--- src/rtl/tt_sweep_ctrl.sv ---
// ----------------------------------------------------------------------------
// tt_sweep_ctrl
//   Truth-table sweep sequencer for one combinational NOT/NOR gate netlist.
//   Drives every input vector 0..2**N_IN-1 into the gate, waits SETTLE_CYCLES
//   per vector, samples the gate output, assembles the captured truth table
//   and compares it with an expected word captured at start.
//
// Parameters
//   N_IN           gate input count (1..6); table width TT_W = 2**N_IN
//   SETTLE_CYCLES  wait cycles per vector before sampling (0..255)
//
// Ports
//   clk         in   clock, rising edge
//   rst         in   asynchronous active-high reset
//   start_i     in   sweep request, accepted only in IDLE
//   expected_i  in   expected truth table, captured on accept
//   gate_in_o   out  vector driven to the gate
//   gate_out_i  in   gate output
//   busy_o      out  high from the cycle after accept until done_o
//   done_o      out  one-cycle completion pulse
//   tt_o        out  captured table, bit i = gate output for vector i
//   match_o     out  tt_o == captured expected, valid with done_o, held after
//   err_cnt_o   out  (TT_SWEEP_ERRCNT_EN only) count of mismatching rows
//
// Configuration macro: TT_SWEEP_ERRCNT_EN adds err_cnt_o and its counter.
// ----------------------------------------------------------------------------
module tt_sweep_ctrl #(
  parameter int unsigned N_IN          = 4,
  parameter int unsigned SETTLE_CYCLES = 4
) (
  input  logic                 clk,
  input  logic                 rst,
  input  logic                 start_i,
  input  logic [2**N_IN-1:0]   expected_i,
  output logic [N_IN-1:0]      gate_in_o,
  input  logic                 gate_out_i,
  output logic                 busy_o,
  output logic                 done_o,
  output logic [2**N_IN-1:0]   tt_o,
  output logic                 match_o
`ifdef TT_SWEEP_ERRCNT_EN
  ,
  output logic [N_IN:0]        err_cnt_o
`endif
);

  localparam int unsigned TT_W          = 2**N_IN;
  localparam bit          LP_HAS_SETTLE = (SETTLE_CYCLES > 0);
  localparam logic [7:0]  LP_CNT_LAST   = LP_HAS_SETTLE ? 8'(SETTLE_CYCLES - 1) : 8'd0;

  typedef enum logic [1:0] {
    S_IDLE,
    S_SETTLE,
    S_SAMPLE,
    S_DONE
  } state_t;

  state_t            r_state;
  logic [N_IN-1:0]   r_vec;
  logic [7:0]        r_cnt;
  logic [TT_W-1:0]   r_exp;
  logic [TT_W-1:0]   r_tt;
  logic              r_busy;
  logic              r_done;
  logic              r_match;

  logic [TT_W-1:0]   w_tt_next;
  logic              w_last_vec;
  logic              w_cnt_last;

  // Table including the bit being sampled this cycle, so match_o can be
  // registered on the same edge that enters DONE and be valid with done_o.
  always_comb begin
    w_tt_next        = r_tt;
    w_tt_next[r_vec] = gate_out_i;
    w_last_vec       = (r_vec == '1);
    w_cnt_last       = (r_cnt == LP_CNT_LAST);
  end

`ifdef TT_SWEEP_ERRCNT_EN
  logic [N_IN:0]     r_err;
  logic              w_miss;

  always_comb begin
    w_miss = gate_out_i ^ r_exp[r_vec];
  end

  always_ff @(posedge clk or posedge rst) begin
    if (rst) begin
      r_err <= '0;
    end else if (r_state == S_IDLE && start_i) begin
      r_err <= '0;
    end else if (r_state == S_SAMPLE) begin
      r_err <= r_err + {{N_IN{1'b0}}, w_miss};
    end
  end

  assign err_cnt_o = r_err;
`endif

  always_ff @(posedge clk or posedge rst) begin
    if (rst) begin
      r_state <= S_IDLE;
      r_vec   <= '0;
      r_cnt   <= '0;
      r_exp   <= '0;
      r_tt    <= '0;
      r_busy  <= 1'b0;
      r_done  <= 1'b0;
      r_match <= 1'b0;
    end else begin
      case (r_state)
        S_IDLE: begin
          if (start_i) begin
            r_exp   <= expected_i;
            r_tt    <= '0;
            r_match <= 1'b0;
            r_vec   <= '0;
            r_cnt   <= '0;
            r_busy  <= 1'b1;
            r_state <= LP_HAS_SETTLE ? S_SETTLE : S_SAMPLE;
          end
        end

        S_SETTLE: begin
          if (w_cnt_last) begin
            r_state <= S_SAMPLE;
          end else begin
            r_cnt <= r_cnt + 8'd1;
          end
        end

        S_SAMPLE: begin
          r_tt <= w_tt_next;
          if (w_last_vec) begin
            // Vector counter is not incremented here, so gate_in_o holds TT_W-1.
            r_state <= S_DONE;
            r_done  <= 1'b1;
            r_busy  <= 1'b0;
            r_match <= (w_tt_next == r_exp);
          end else begin
            r_vec   <= r_vec + 1'b1;
            r_cnt   <= '0;
            r_state <= LP_HAS_SETTLE ? S_SETTLE : S_SAMPLE;
          end
        end

        S_DONE: begin
          r_done  <= 1'b0;
          r_state <= S_IDLE;
        end

        default: begin
          r_state <= S_IDLE;
        end
      endcase
    end
  end

  assign gate_in_o = r_vec;
  assign busy_o    = r_busy;
  assign done_o    = r_done;
  assign tt_o      = r_tt;
  assign match_o   = r_match;

endmodule

--- config.mk ---
export PLATFORM = asap7
export DESIGN_NAME = tt_sweep_ctrl
export DESIGN_NICKNAME = d
export VERILOG_FILES = /design/src/rtl/tt_sweep_ctrl.sv
export SDC_FILE = /design/constraint.sdc
export NUM_CORES = 1
export LEC_CHECK = 0
export ABC_AREA = 1
export BUFFER_PORTS_ARGS = -buffer_cell BUFx2_ASAP7_75t_R
export CAP_MARGIN = 40
export CELL_PAD_IN_SITES_DETAIL_PLACEMENT = 1
export CELL_PAD_IN_SITES_GLOBAL_PLACEMENT = 1
export CORE_MARGIN = 0.75
export CORE_UTILIZATION = 50
export CORNER = TC
export CTS_CLUSTER_DIAMETER = 40
export DETAILED_ROUTE_END_ITERATION = 7
export MAX_ROUTING_LAYER = M5
export PLACE_DENSITY = 0.85
export SYNTH_ARGS = -nofsm -noshare
export SYNTH_HDL_FRONTEND = slang
export SYNTH_SLANG_ARGS = --single-unit
--- constraint.sdc ---
# times in ps, capacitances in fF
create_clock -name clk -period 410 [get_ports clk]
set_clock_uncertainty 20 [all_clocks]
set_input_delay 61.5 -clock clk [delete_from_list [all_inputs] [get_ports clk]]
set_output_delay 61.5 -clock clk [all_outputs]
set_load 0.5 [all_outputs]
Word level (Yosys, flattened, before mapping)
Index checks and enable logic that the tools add are counted.

Register bits: 49. Bits of input ports: 20. Output and inout bits: 23. Word-level logic and storage cells: 59.

Add/sub/neg operators: 2. Magnitude comparators: 2. Equal/unequal tests: 11. Muxes and demuxes: 24. Reductions and logical operators: 12.

Operators with widths (count): $pmux 16 s2 (1); $mux 8 (3); $pmux 8 s3 (1); $bwmux 16 (1); $eq 16x16->1 (1); $mux 16 (1); $ne 2x2->1 const B (5); $add 8x1->8 const B (1); $eq 8x2->1 const B (1); $mux 4 (2); $pmux 2 s4 (1); $pmux 4 s2 (1); $reduce_and 2->1 (4); $mux 1 (6); $mux 2 (3); $pmux 1 s2 (3); $reduce_and 3->1 (2); $lt 4x5->1 const B (1); $add 4x1->4 const B (1); $demux 1 s4 (1); $eq 2x2->1 const B (2); $eq 4x4->1 const B (1); $ge 4x1->1 const B (1); $reduce_and 4->1 (1); 5 further kinds (6).

Logic depth before layout (Yosys ltp)
Gate-level depths: netlist of run 1.

Depth after elaboration: 8. Mapped depth: 10. Mapped depth without buffers: 9.

Least setup slack after synthesis of run 1
No wires, ideal clock.

Kind: reg-to-reg. Start point: register r_vec[3], in the netlist gate_in_o[3]. End point: register r_match, in the netlist match_o. Library setup time: 23.3 ps. Arrival time: 237.2 ps. Data required time: 366.7 ps. Slack: 129.5 ps. Cell stages (with the launch flop): 11. Path buffers: 1. Period minus slack after synthesis: 280.5 ps. Path through: DFFASRHQNx1 BUFx12f NOR2x2 INVx5 OAI21x1 OAI21x1 AOI21x1 NAND2x1 NOR2x1 NAND3x1 OAI21x1.

Longest elaborated chain between the ends: 8. Elaborated cells on any way between the ends: 12. Classes of those cells: order compare: 2; eq/ne: 3; mux: 5; reduce/logical: 2.

Ends and longest elaborated chain: from (decl) (line 59) `logic [N_IN-1:0] r_vec;`; from (signal assigned) (line 142) `r_vec <= r_vec + 1'b1;`; $lt 4x5->1 (not written as such) or $ge 4x1->1 (tied branches) (line 75) `w_tt_next[r_vec] = gate_out_i;`; $logic_and 1x1->1 (not written as such) (line 75); $mux 1 (not written as such) (line 75); $demux 1 s4 (line 75); $bwmux 16 (line 75); $eq 16x16->1 (line 140) `r_match <= (w_tt_next == r_exp);`; $mux 1 (line 135) `if (w_last_vec) begin`; $pmux 1 s2 (line 112) `case (r_state)`; to (signal assigned) (line 140); to (decl) (line 65) `logic r_match;`.

Several ways; a longest one is shown, not always the timed one. The select of a mux whose other input is x is not followed. A chain may end at the register's enable or synchronous reset.

Worst setup path in the final report of run 1
Start point: register r_vec[1], in the netlist gate_in_o[1]. End point: register r_match, in the netlist match_o.

The elaborated chain is that of the path after synthesis.

==> results of run 1 <==
[synthesized netlist by cell type, drive strengths merged]
master     number  area [um^2]
NOR3           11         1.76
XOR2            4        0.642
INV            50         2.65
AND4            2        0.204
AO21           30         2.62
AO32           19         2.22
BUF            18         2.27
NAND2          28         2.97
AND2            8        0.933
OAI21          38         4.43
DFFASRHQN      49         18.6
AOI21          24         2.80
NOR2           50         4.72
TIEHI           1       0.0437
OR3             3        0.262
AND3            3        0.277
OA21            3        0.306
OR4             1        0.102
XNOR2           3        0.481
NAND3          14         2.25
[critical path, delay by kind of cell, from the launching register on]
family / cells / cell delay [ps]
buffers and inverters: 1 / 38
flip-flops: 1 / 113
AND/OR/NAND/NOR: 5 / 115
AO/OA/AOI/OAI: 3 / 61
[final timing paths]
| check | start | end | depth (start not counted) |
|---|---|---|---|
| min in group asynchronous | rst | r_exp[4] | 2 |
| worst max register to register | gate_in_o[1] | match_o | 9 |
| worst max-delay path | gate_in_o[1] | match_o | 9 |
| max in group asynchronous | rst | r_state[0] | 2 |
| worst min-delay path | expected_i[7] | r_exp[7] | 3 |
| worst min register to register | busy_o | busy_o | 2 |
[layout by cell type (no fill, tap or decap), types with 3 or more instances in the layout]
cell / synthesis / final
OAI21x1: 38 / 38
OA21x2: 3 / 3
NAND3x1: 14 / 14
DFFASRHQNx1: 49 / 49
NOR2x1: 44 / 44
AOI21x1: 24 / 24
TIEHIx1: 1 / 49
INVx5: 4 / 4
INVx1: 42 / 41
NOR3x1: 11 / 11
AO32x1: 19 / 19
AND2x2: 4 / 4
NAND2x2: 9 / 9
OR3x1: 3 / 3
AO21x1: 30 / 30
BUFx3: 2 / 3
XNOR2x2: 3 / 3
AND2x4: 4 / 4
BUFx2: 9 / 64
NOR2x2: 6 / 6
NAND2x1: 19 / 19
XOR2x2: 4 / 4
[what timing repair did]
action	in CTS	in global routing
setup endpoints to repair	0	0
hold endpoints to repair	16	0
hold buffers	16	0
gates resized for setup	0	0
setup buffers	0	0
[flip-flops by register name, indices dropped and copies added, names as in the netlist]
name and count:
tt_o 16, done_o 1, r_state 2, r_cnt 8, busy_o 1, r_exp 16, match_o 1, gate_in_o 4
[report_power, final]
part           internal [mW]  total, mW  leakage [nW]  switching [mW]
registers              0.103      0.104          8.74         0.00102
clock network         0.0352     0.0806          1.02          0.0453
logic                0.00998     0.0257          35.4          0.0157
total                  0.148      0.210          45.2          0.0621
[kinds of logic after synthesis]
family / synth area share, %
other: 0.0866
flip-flops: 36.8
AO/OA/AOI/OAI: 24.5
XOR/XNOR: 2.22
buffers and inverters: 9.75
AND/OR/NAND/NOR: 26.7
[cell type report]
type | count | area share (%)
Clock buffer | 8 | 1.46
Inverter | 50 | 4.60
Multi-Input combinational cell | 241 | 46.5
Sequential cell | 49 | 32.0
Tap cell | 74 | 3.72
Tie cell | 49 | 3.69
Timing Repair Buffer | 62 | 7.99
[layer usage]
| layer | wire [um] | global-route usage, % | vias to the layer above |
|---|---|---|---|
| M1 | - | - | 1345 |
| M2 | 403 | 22.8 | 2023 |
| M3 | 530 | 20.1 | 164 |
| M4 | 70 | 1.61 | 26 |
| M5 | 21 | 2.19 | 0 |
| M6 | 0 | - | 0 |
| M7 | 0 | - | - |
==> implementation parameters, run 1 <==
Parameter                              Value

Outcome
  Result of the run    finished clean

Place
  Worst setup slack before clock tree synthesis    50.6 ps
  Area of placed instances    56.0 um^2
  Detailed placement HPWL    763 um
  I/O Buffers    42
  Placed cells    slightly above 500
  Last weighted congestion value of the routability-driven placer    0.642

Critical path
  Critical path endpoint category    flop
  Cell chain of the critical path    NOR2x2 > INVx2 > OAI21x1 > AOI21x1 > NOR2x1 > NAND2x1 > NOR2x1 > NAND3x1 > OAI21x1
  Worst-case register-to-register setup slack    42 ps
  Worst path slowest cell    DFFASRHQNx1
  Maximum single-stage delay on the critical path    about 110 ps
  Signal arrival time at the worst endpoint    390 ps
  CP max FO    13
  Startpoint types    flop
  Data required time at the worst endpoint    431 ps
  Kind of critical path    reg2reg

Power
  IR drop worst, VDD    1750 uV
  Static leakage power    45.2 nW
  Overall power consumption    0.210 mW
  Ratio of total power to cell area    3620 nW/um^2

Cells and area
  Finished Cell Area    slightly below 60 um^2
  Number of standard cells in the final layout excluding fillers    533
  Filler Cell Count    747
  Layout Area Growth over Synthesis    14.8%
  Ratio of cells with drive above 1 in the final layout    24.6%
  Share of the core filled with cells in the final layout    just under 60%
  Area of combinational cells with multiple inputs    27.0 um^2
  Combined flip-flop and latch cell area    18.6 um^2
  Number of antenna cells inserted    0
  Final net count    478

Drt
  Final ANT Viol Nets    0
  DRC violation count after routing    0
  Via density    around 6.7
  Per-cell routed wire length    approximately 1.9 um
  Routed vias    3558
  Number of detailed-routing iterations run before antenna repair    4
  Violation count after the first detailed-route iteration    90
  Total Routed Length    roughly 1000 um

Floorplan
  Die footprint    133 um^2
  Area inside the core boundary    100 um^2
  Number of rows in the core area    37
  I/O pin count    43
  Initial Util    50.4%
  Floorplan die width    11.6 um
  Chip height    11.6 um

Clock network
  Clock H-tree levels    2
  Maximum clock insertion buffer count    2
  Number of sinks on the clock net    49
  Clk slew on worst S/H paths    46 ps
  CTS Root Cell    BUFx2
  Later-pin clock latency in the skew report    59 ps
  Clock tree from TritonCTS    built
  Inserted Clock Buffers    5

Yosys
  Syn Area/Cell    0.141 um^2
  Flip-flop and latch count after synthesis    49
  Post-synthesis cell type count    33
  Seq/Total Area, Yosys    36.8%
  Number of synthesis warnings    1
  Gate Count Post-Synth    359
  Mapped Area    50.5 um^2

Global route
  Global-route usage over all layers    12.5%
  Maximum number of pins on one net before global-route repair    50
  Final global-route overflow total    0
  Wire length of the first global-routing pass    roughly 1700 um
  Number of global-route vias before repair    3440

Timing
  Fmax    between 2000 and 3000 MHz
  Tcrit/Tclk final    89.9%
  Fin. max-slew vios    0
  Unrepaired setup endpoints after global routing    no
  Post-route worst setup slack    41.6 ps
  Setup TNS    0 ps
  Number of setup violations in the final report    0
  Total count of hold-check failures in the final report    0
  Headroom to the max-slew limit    between 30% and 40%
  Worst slack on hold paths    about 11 ps
  Period minus WS final    368 ps
  Transition time at the pin with the least slew margin    222 ps

Job
  Count of maximum capacitance violations    0

Hold path
  Kind of path behind the tightest hold check    in2reg
Note: power is estimated with default switching activity, not from simulation.
==> run 2: changes to the inputs <==
--- a/config.mk
+++ b/config.mk
@@ -8,15 +8,13 @@
 export ABC_AREA = 1
 export BUFFER_PORTS_ARGS = -buffer_cell BUFx2_ASAP7_75t_R
 export CAP_MARGIN = 40
-export CELL_PAD_IN_SITES_DETAIL_PLACEMENT = 1
-export CELL_PAD_IN_SITES_GLOBAL_PLACEMENT = 1
 export CORE_MARGIN = 0.75
 export CORE_UTILIZATION = 50
 export CORNER = TC
 export CTS_CLUSTER_DIAMETER = 40
 export DETAILED_ROUTE_END_ITERATION = 7
 export MAX_ROUTING_LAYER = M5
-export PLACE_DENSITY = 0.85
+export PLACE_DENSITY = 0.71
 export SYNTH_ARGS = -nofsm -noshare
 export SYNTH_HDL_FRONTEND = slang
 export SYNTH_SLANG_ARGS = --single-unit
==> run 2 against run 1 <==
Compared with the run above: worst hold slack got worse by 1.6 ps; critical path depth stayed put; final area grew 0.45%; wire length is 6.1% lower; sequential cell count is the same; final cell count up 0.56%; critical endpoint unchanged.
==> implementation parameters, run 2 (same netlist as run 1, synthesis figures left out) <==
Parameter                              Value

Critical path
  Worst path slowest cell    DFFASRHQNx1
  Cell chain of the critical path    NAND2x2 > INVx5 > AOI21x1 > OAI21x1 > NAND2x1 > NAND2x1 > NOR2x1 > NAND3x1 > OAI21x1
  Signal arrival time at the worst endpoint    about 370 ps
  Startpoint types    flop
  Kind of critical path    reg2reg
  CP max FO    9
  Data required time at the worst endpoint    433 ps
  Critical path endpoint category    flop
  Maximum single-stage delay on the critical path    approximately 110 ps

Timing
  Total count of hold-check failures in the final report    0
  Unrepaired setup endpoints after global routing    no
  Fmax    2900 MHz
  Number of setup violations in the final report    0
  Post-route worst setup slack    65.1 ps
  Worst slack on hold paths    ~9.5 ps
  Fin. max-slew vios    0
  Headroom to the max-slew limit    31.3%
  Tcrit/Tclk final    between 80% and 90%
  Period minus WS final    345 ps
  Transition time at the pin with the least slew margin    220 ps
  Setup TNS    0 ps

Floorplan
  Chip height    roughly 12 um
  I/O pin count    43
  Initial Util    50.4%
  Die footprint    about 130 um^2
  Area inside the core boundary    between 100 and 150 um^2
  Floorplan die width    between 10 and 15 um
  Number of rows in the core area    37

Global route
  Wire length of the first global-routing pass    1590 um
  M4 track utilization from global routing    1.93%
  Number of global-route vias before repair    3317
  M3 GRT Util    18.4%
  Global-route track usage on M2    21.7%
  Final global-route overflow total    0
  Gr busiest metal    M2
  Maximum number of pins on one net before global-route repair    50
  Global-route usage over all layers    11.9%

Power
  Fraction of power consumed by combinational cells    12.2%
  IR drop worst, VDD    between 1500 and 2000 uV
  Ratio of total power to cell area    roughly 3600 nW/um^2
  Internal    0.148 mW
  Overall power consumption    around 0.21 mW
  Part of the power in the clock network    38.3%
  Register share of total power    49.5%
  Fraction of power spent switching nets    29.4%
  Net Sw Power    0.0618 mW
  Static leakage power    45.7 nW

Drt
  Via density    6.55
  Number of detailed-routing iterations run before antenna repair    4
  Total Routed Length    just under 1000 um
  Routed vias    3510
  DRC violation count after routing    0
  Final ANT Viol Nets    0
  Per-cell routed wire length    between 1.5 and 2 um
  Violation count after the first detailed-route iteration    50

Clock network
  Clk slew on worst S/H paths    47 ps
  Later-pin clock latency in the skew report    59 ps
  Inserted Clock Buffers    5
  Clock H-tree levels    2
  CTS Root Cell    BUFx2
  Number of sinks on the clock net    49
  Clock tree from TritonCTS    built
  Maximum clock insertion buffer count    2

Cells and area
  Layout Area Growth over Synthesis    15.3%
  Ratio of cells with drive above 1 in the final layout    25.1%
  Filler Cell Count    538
  Final net count    481
  Number of standard cells in the final layout excluding fillers    about 540
  Commonest non-fill, non-tap cell in the layout    BUFx2
  Number of antenna cells inserted    0
  Commonest cells after routing, fill and taps aside    BUFx2, DFFASRHQNx1, TIEHIx1

Place
  Detailed placement HPWL    slightly above 700 um
  Placed cells    512
  Last weighted congestion value of the routability-driven placer    ~0.7
  I/O Buffers    42
  Worst setup slack before clock tree synthesis    approximately 74 ps

Job
  Count of maximum capacitance violations    0

Hold path
  Kind of path behind the tightest hold check    in2reg

Outcome
  Result of the run    finished clean
==> run 2: changes by cell type in the layout (fill, tap and decap cells not counted) <==
cell	previous run	this run
BUFx3	3	6
==> run 2: worst paths after layout <==
path,end,cells after the start,slack (ps),startpoint
worst min-delay path,r_exp[7],3,10,expected_i[7]
worst max register to register,match_o,9,65,gate_in_o[0]
worst max-delay path,match_o,9,65,gate_in_o[0]
min in group asynchronous,r_exp[8],2,28,rst
max in group asynchronous,r_state[0],2,295,rst
worst min register to register,busy_o,2,48,busy_o
==> run 2: final cells by class <==
| cell class | count | area [um^2] | share of cell area, % |
|---|---|---|---|
| Tie cell | 49 | 2.14 | 3.68 |
| Tap cell | 74 | 2.16 | 3.70 |
| Clock buffer | 8 | 0.846 | 1.45 |
| Timing Repair Buffer | 65 | 4.90 | 8.41 |
| Multi-Input combinational cell | 241 | 27.0 | 46.3 |
| Inverter | 50 | 2.67 | 4.58 |
| Sequential cell | 49 | 18.6 | 31.9 |
==> run 2: worst max-delay path: cells and delay by family (launching register included) <==
family | cells | cell delay (ps)
simple gates | 5 | 120
flops | 1 | 111
compound gates | 3 | 50
buf+inv | 1 | 24
==> run 2: layer usage <==
layer,up-vias,routed length (um)
M1,1351,-
M2,1959,384
M4,36,66
M7,-,0
M3,164,481
M6,0,0
M5,0,30
==> run 2: power groups by stage <==
stage | combinational [mW] | clock [mW] | sequential (mW)
5_1_grt | 0.0274 | 0.0856 | 0.104
3_3_place_gp | 0.0230 | 0 | 0.108
6_report | 0.0257 | 0.0805 | 0.104
3_5_place_dp | 0.0232 | 0 | 0.108
4_1_cts | 0.0257 | 0.0817 | 0.104
2_1_floorplan | 0.0174 | 0 | 0.108
==> run 2: stage by stage <==
stage	cell area [um^2]	util [%]
2_1_floorplan	52.6	-
3_3_place_gp	56.3	56.1
3_5_place_dp	56.3	56.1
4_1_cts	58.3	58.1
5_1_grt	58.3	58.1
6_report	58.3	58.1
==> run 2: repair_timing <==
action                     CTS  global route
setup buffers                0             0
resized for setup            0             0
hold endpoints to repair    16             0
setup endpoints to repair    0             0
hold buffers                16             0
==> run 3: changes to the inputs <==
--- a/config.mk
+++ b/config.mk
@@ -14,7 +14,7 @@
 export CTS_CLUSTER_DIAMETER = 40
 export DETAILED_ROUTE_END_ITERATION = 7
 export MAX_ROUTING_LAYER = M5
-export PLACE_DENSITY = 0.71
+export PLACE_DENSITY = 0.74
 export SYNTH_ARGS = -nofsm -noshare
 export SYNTH_HDL_FRONTEND = slang
 export SYNTH_SLANG_ARGS = --single-unit
==> constraint.sdc (replaced) <==
# times in ps, capacitances in fF
create_clock -name clk -period 300 [get_ports clk]
set_clock_uncertainty 20 [all_clocks]
set_input_delay 45 -clock clk [delete_from_list [all_inputs] [get_ports clk]]
set_output_delay 45 -clock clk [all_outputs]
set_load 0.5 [all_outputs]
==> run 3 against run 2 <==
Compared with the run above: sequential cell count is the same; worst setup slack worse by 58 ps; sequential share of layout area shrank 1.6 points; wire length increased by 4.7%; sequential power is 37% higher; clock power increased by 20%; via count increased by 6.0%; clock-buffer cell count fell by 2; core utilization increased by 3.0 points; largest power group unchanged.
==> implementation parameters, run 3 (same netlist as run 1, synthesis figures left out) <==
Parameter                              Value

Cells and area
  Number of antenna cells inserted    0
  Combined flip-flop and latch cell area    18.6 um^2
  Ratio of cells with drive above 1 in the final layout    a little under a third
  Commonest non-fill, non-tap cell in the layout    BUFx2
  Layout Area Growth over Synthesis    21.3%
  Area of combinational cells with multiple inputs    27.1 um^2
  Filler Cell Count    539
  Commonest cells after routing, fill and taps aside    BUFx2, DFFASRHQNx1, TIEHIx1
  Final net count    513

Job
  Count of maximum capacitance violations    0

Drt
  Per-cell routed wire length    1.77 um
  Via density    6.55
  Violation count after the first detailed-route iteration    65
  Total Routed Length    between 1000 and 1500 um
  Number of detailed-routing iterations run before antenna repair    6
  Final ANT Viol Nets    0
  DRC violation count after routing    0
  Routed vias    3722

Clock network
  Clock H-tree levels    2
  Clock tree from TritonCTS    built
  Later-pin clock latency in the skew report    59 ps
  Number of sinks on the clock net    49
  Maximum clock insertion buffer count    2
  Clk slew on worst S/H paths    49 ps
  CTS Root Cell    BUFx2
  Inserted Clock Buffers    5

Timing
  Total count of hold-check failures in the final report    0
  Fin. max-slew vios    0
  Transition time at the pin with the least slew margin    103 ps
  Number of setup violations in the final report    0
  Unrepaired setup endpoints after global routing    yes
  Setup TNS    0 ps
  Period minus WS final    292 ps
  Tcrit/Tclk final    97.5%
  Fmax    3420 MHz
  Headroom to the max-slew limit    67.9%

Global route
  Wire length of the first global-routing pass    1660 um
  Gr busiest metal    M2
  Final global-route overflow total    0
  Number of global-route vias before repair    3453
  Global-route track usage on M2    between 20% and 30%
  Maximum number of pins on one net before global-route repair    50
  M4 track utilization from global routing    around 1.7%
  Global-route usage over all layers    12.4%
  M3 GRT Util    19.7%

Critical path
  CP max FO    7
  Worst flop-to-flop path startpoint    gate_in_o[0]
  Worst Setup SP    gate_in_o[0]
  Kind of critical path    reg2reg
  Reg-to-Reg End    match_o
  Maximum single-stage delay on the critical path    69 ps
  Worst path slowest cell    DFFASRHQNx1
  Worst-case register-to-register setup slack    8 ps
  Register-to-Register Path Depth    10
  Data required time at the worst endpoint    324 ps
  Signal arrival time at the worst endpoint    316 ps
  Crit path to    match_o
  Startpoint types    flop
  Cell chain of the critical path    BUFx6f > NAND2x2 > INVx5 > AOI21x1 > OAI21x1 > NAND2x1 > NAND2x1 > NOR2x1 > NAND3x1 > OAI21x1
  Critical path endpoint category    flop

Place
  I/O Buffers    between 40 and 50
  Detailed placement HPWL    749 um
  Last weighted congestion value of the routability-driven placer    0.656

Floorplan
  I/O pin count    43
  Initial Util    50.4%
  Floorplan die width    11.6 um
  Area inside the core boundary    100 um^2
  Die footprint    133 um^2
  Chip height    11.6 um
  Number of rows in the core area    37

Power
  Overall power consumption    0.279 mW
  IR drop worst, VDD    2030 uV
  Ratio of total power to cell area    around 4500 nW/um^2
  Static leakage power    around 50 nW

Hold path
  Kind of path behind the tightest hold check    in2reg

Outcome
  Result of the run    finished clean
[run 3: changes by cell type in the layout (fill, tap and decap cells not counted)]
cell | before | now
NOR2x1 | 44 | 42
BUFx10 | 2 | 0
BUFx8 | 0 | 1
INVx4 | 1 | 2
BUFx6f | 1 | 10
NOR2x2 | 6 | 8
BUFx3 | 6 | 11
BUFx2 | 64 | 81
INVx3 | 1 | 2
[run 3: area by class of cell]
class / instances / area share (%)
clock buffers: 6 / 0.880
clock inverters: 2 / 0.262
inverters: 50 / 4.35
multi-input cells: 241 / 44.2
flip-flops and latches: 49 / 30.3
well taps: 74 / 3.52
tie cells: 49 / 3.50
repair buffers: 97 / 13.0
[run 3: repair_timing]
item | in CTS | in global routing
gates resized for setup | 0 | 4
endpoints found under the setup margin | 0 | 1
hold buffers | 33 | 1
setup buffers | 0 | 4
endpoints found under the hold margin | 65 | 1
[run 3: routing by layer]
metal	part of all wire [%]	up-vias	routed length, um
M7	0	-	0
M6	0	0	0
M5	2.2	0	22
M4	8.4	26	85
M3	51	212	510
M2	39	2069	388
M1	-	1415	-
[run 3: worst min path at each step]
stage | from | to | slack [ps] | cells past startpoint
2_1_floorplan | expected_i[6] | r_exp[6] | 33 | 1
3_3_place_gp | expected_i[15] | r_exp[15] | 49 | 2
3_5_place_dp | busy_o | busy_o | 49 | 2
4_1_cts | rst | tt_o[5] | 2 | 4
5_1_grt | expected_i[7] | r_exp[7] | 7 | 4
6_report | expected_i[7] | r_exp[7] | 9 | 4
[run 3: worst max-delay path: cells and delay by family, from the launching register on]
kind | cells | cell delay [ps]
AND/OR/NAND/NOR | 5 | 87
flip-flops | 1 | 69
buffers and inverters | 2 | 48
AO/OA/AOI/OAI | 3 | 48
[run 3: where the power goes]
group,switching [mW],internal [mW]
combinational,0.0224,0.0175
clock,0.0657,0.0314
sequential,0.00141,0.140
total,0.0895,0.189
[run 3: per-stage QoR]
step | area (um^2) | hold WS, ps | setup slack [ps] | instances | utilization, %
2_1_floorplan | 52.6 | 32.9 | 19.5 | 407 | -
3_3_place_gp | 57.6 | 49.5 | 12.2 | 522 | 57.4
5_1_grt | 61.3 | 6.55 | -1.86 | 568 | 61.1
6_report | 61.3 | 8.94 | 7.55 | 568 | 61.1
3_5_place_dp | 57.6 | 48.8 | 8.81 | 522 | 57.4
4_1_cts | 60.7 | 2.26 | 3.03 | 563 | 60.5
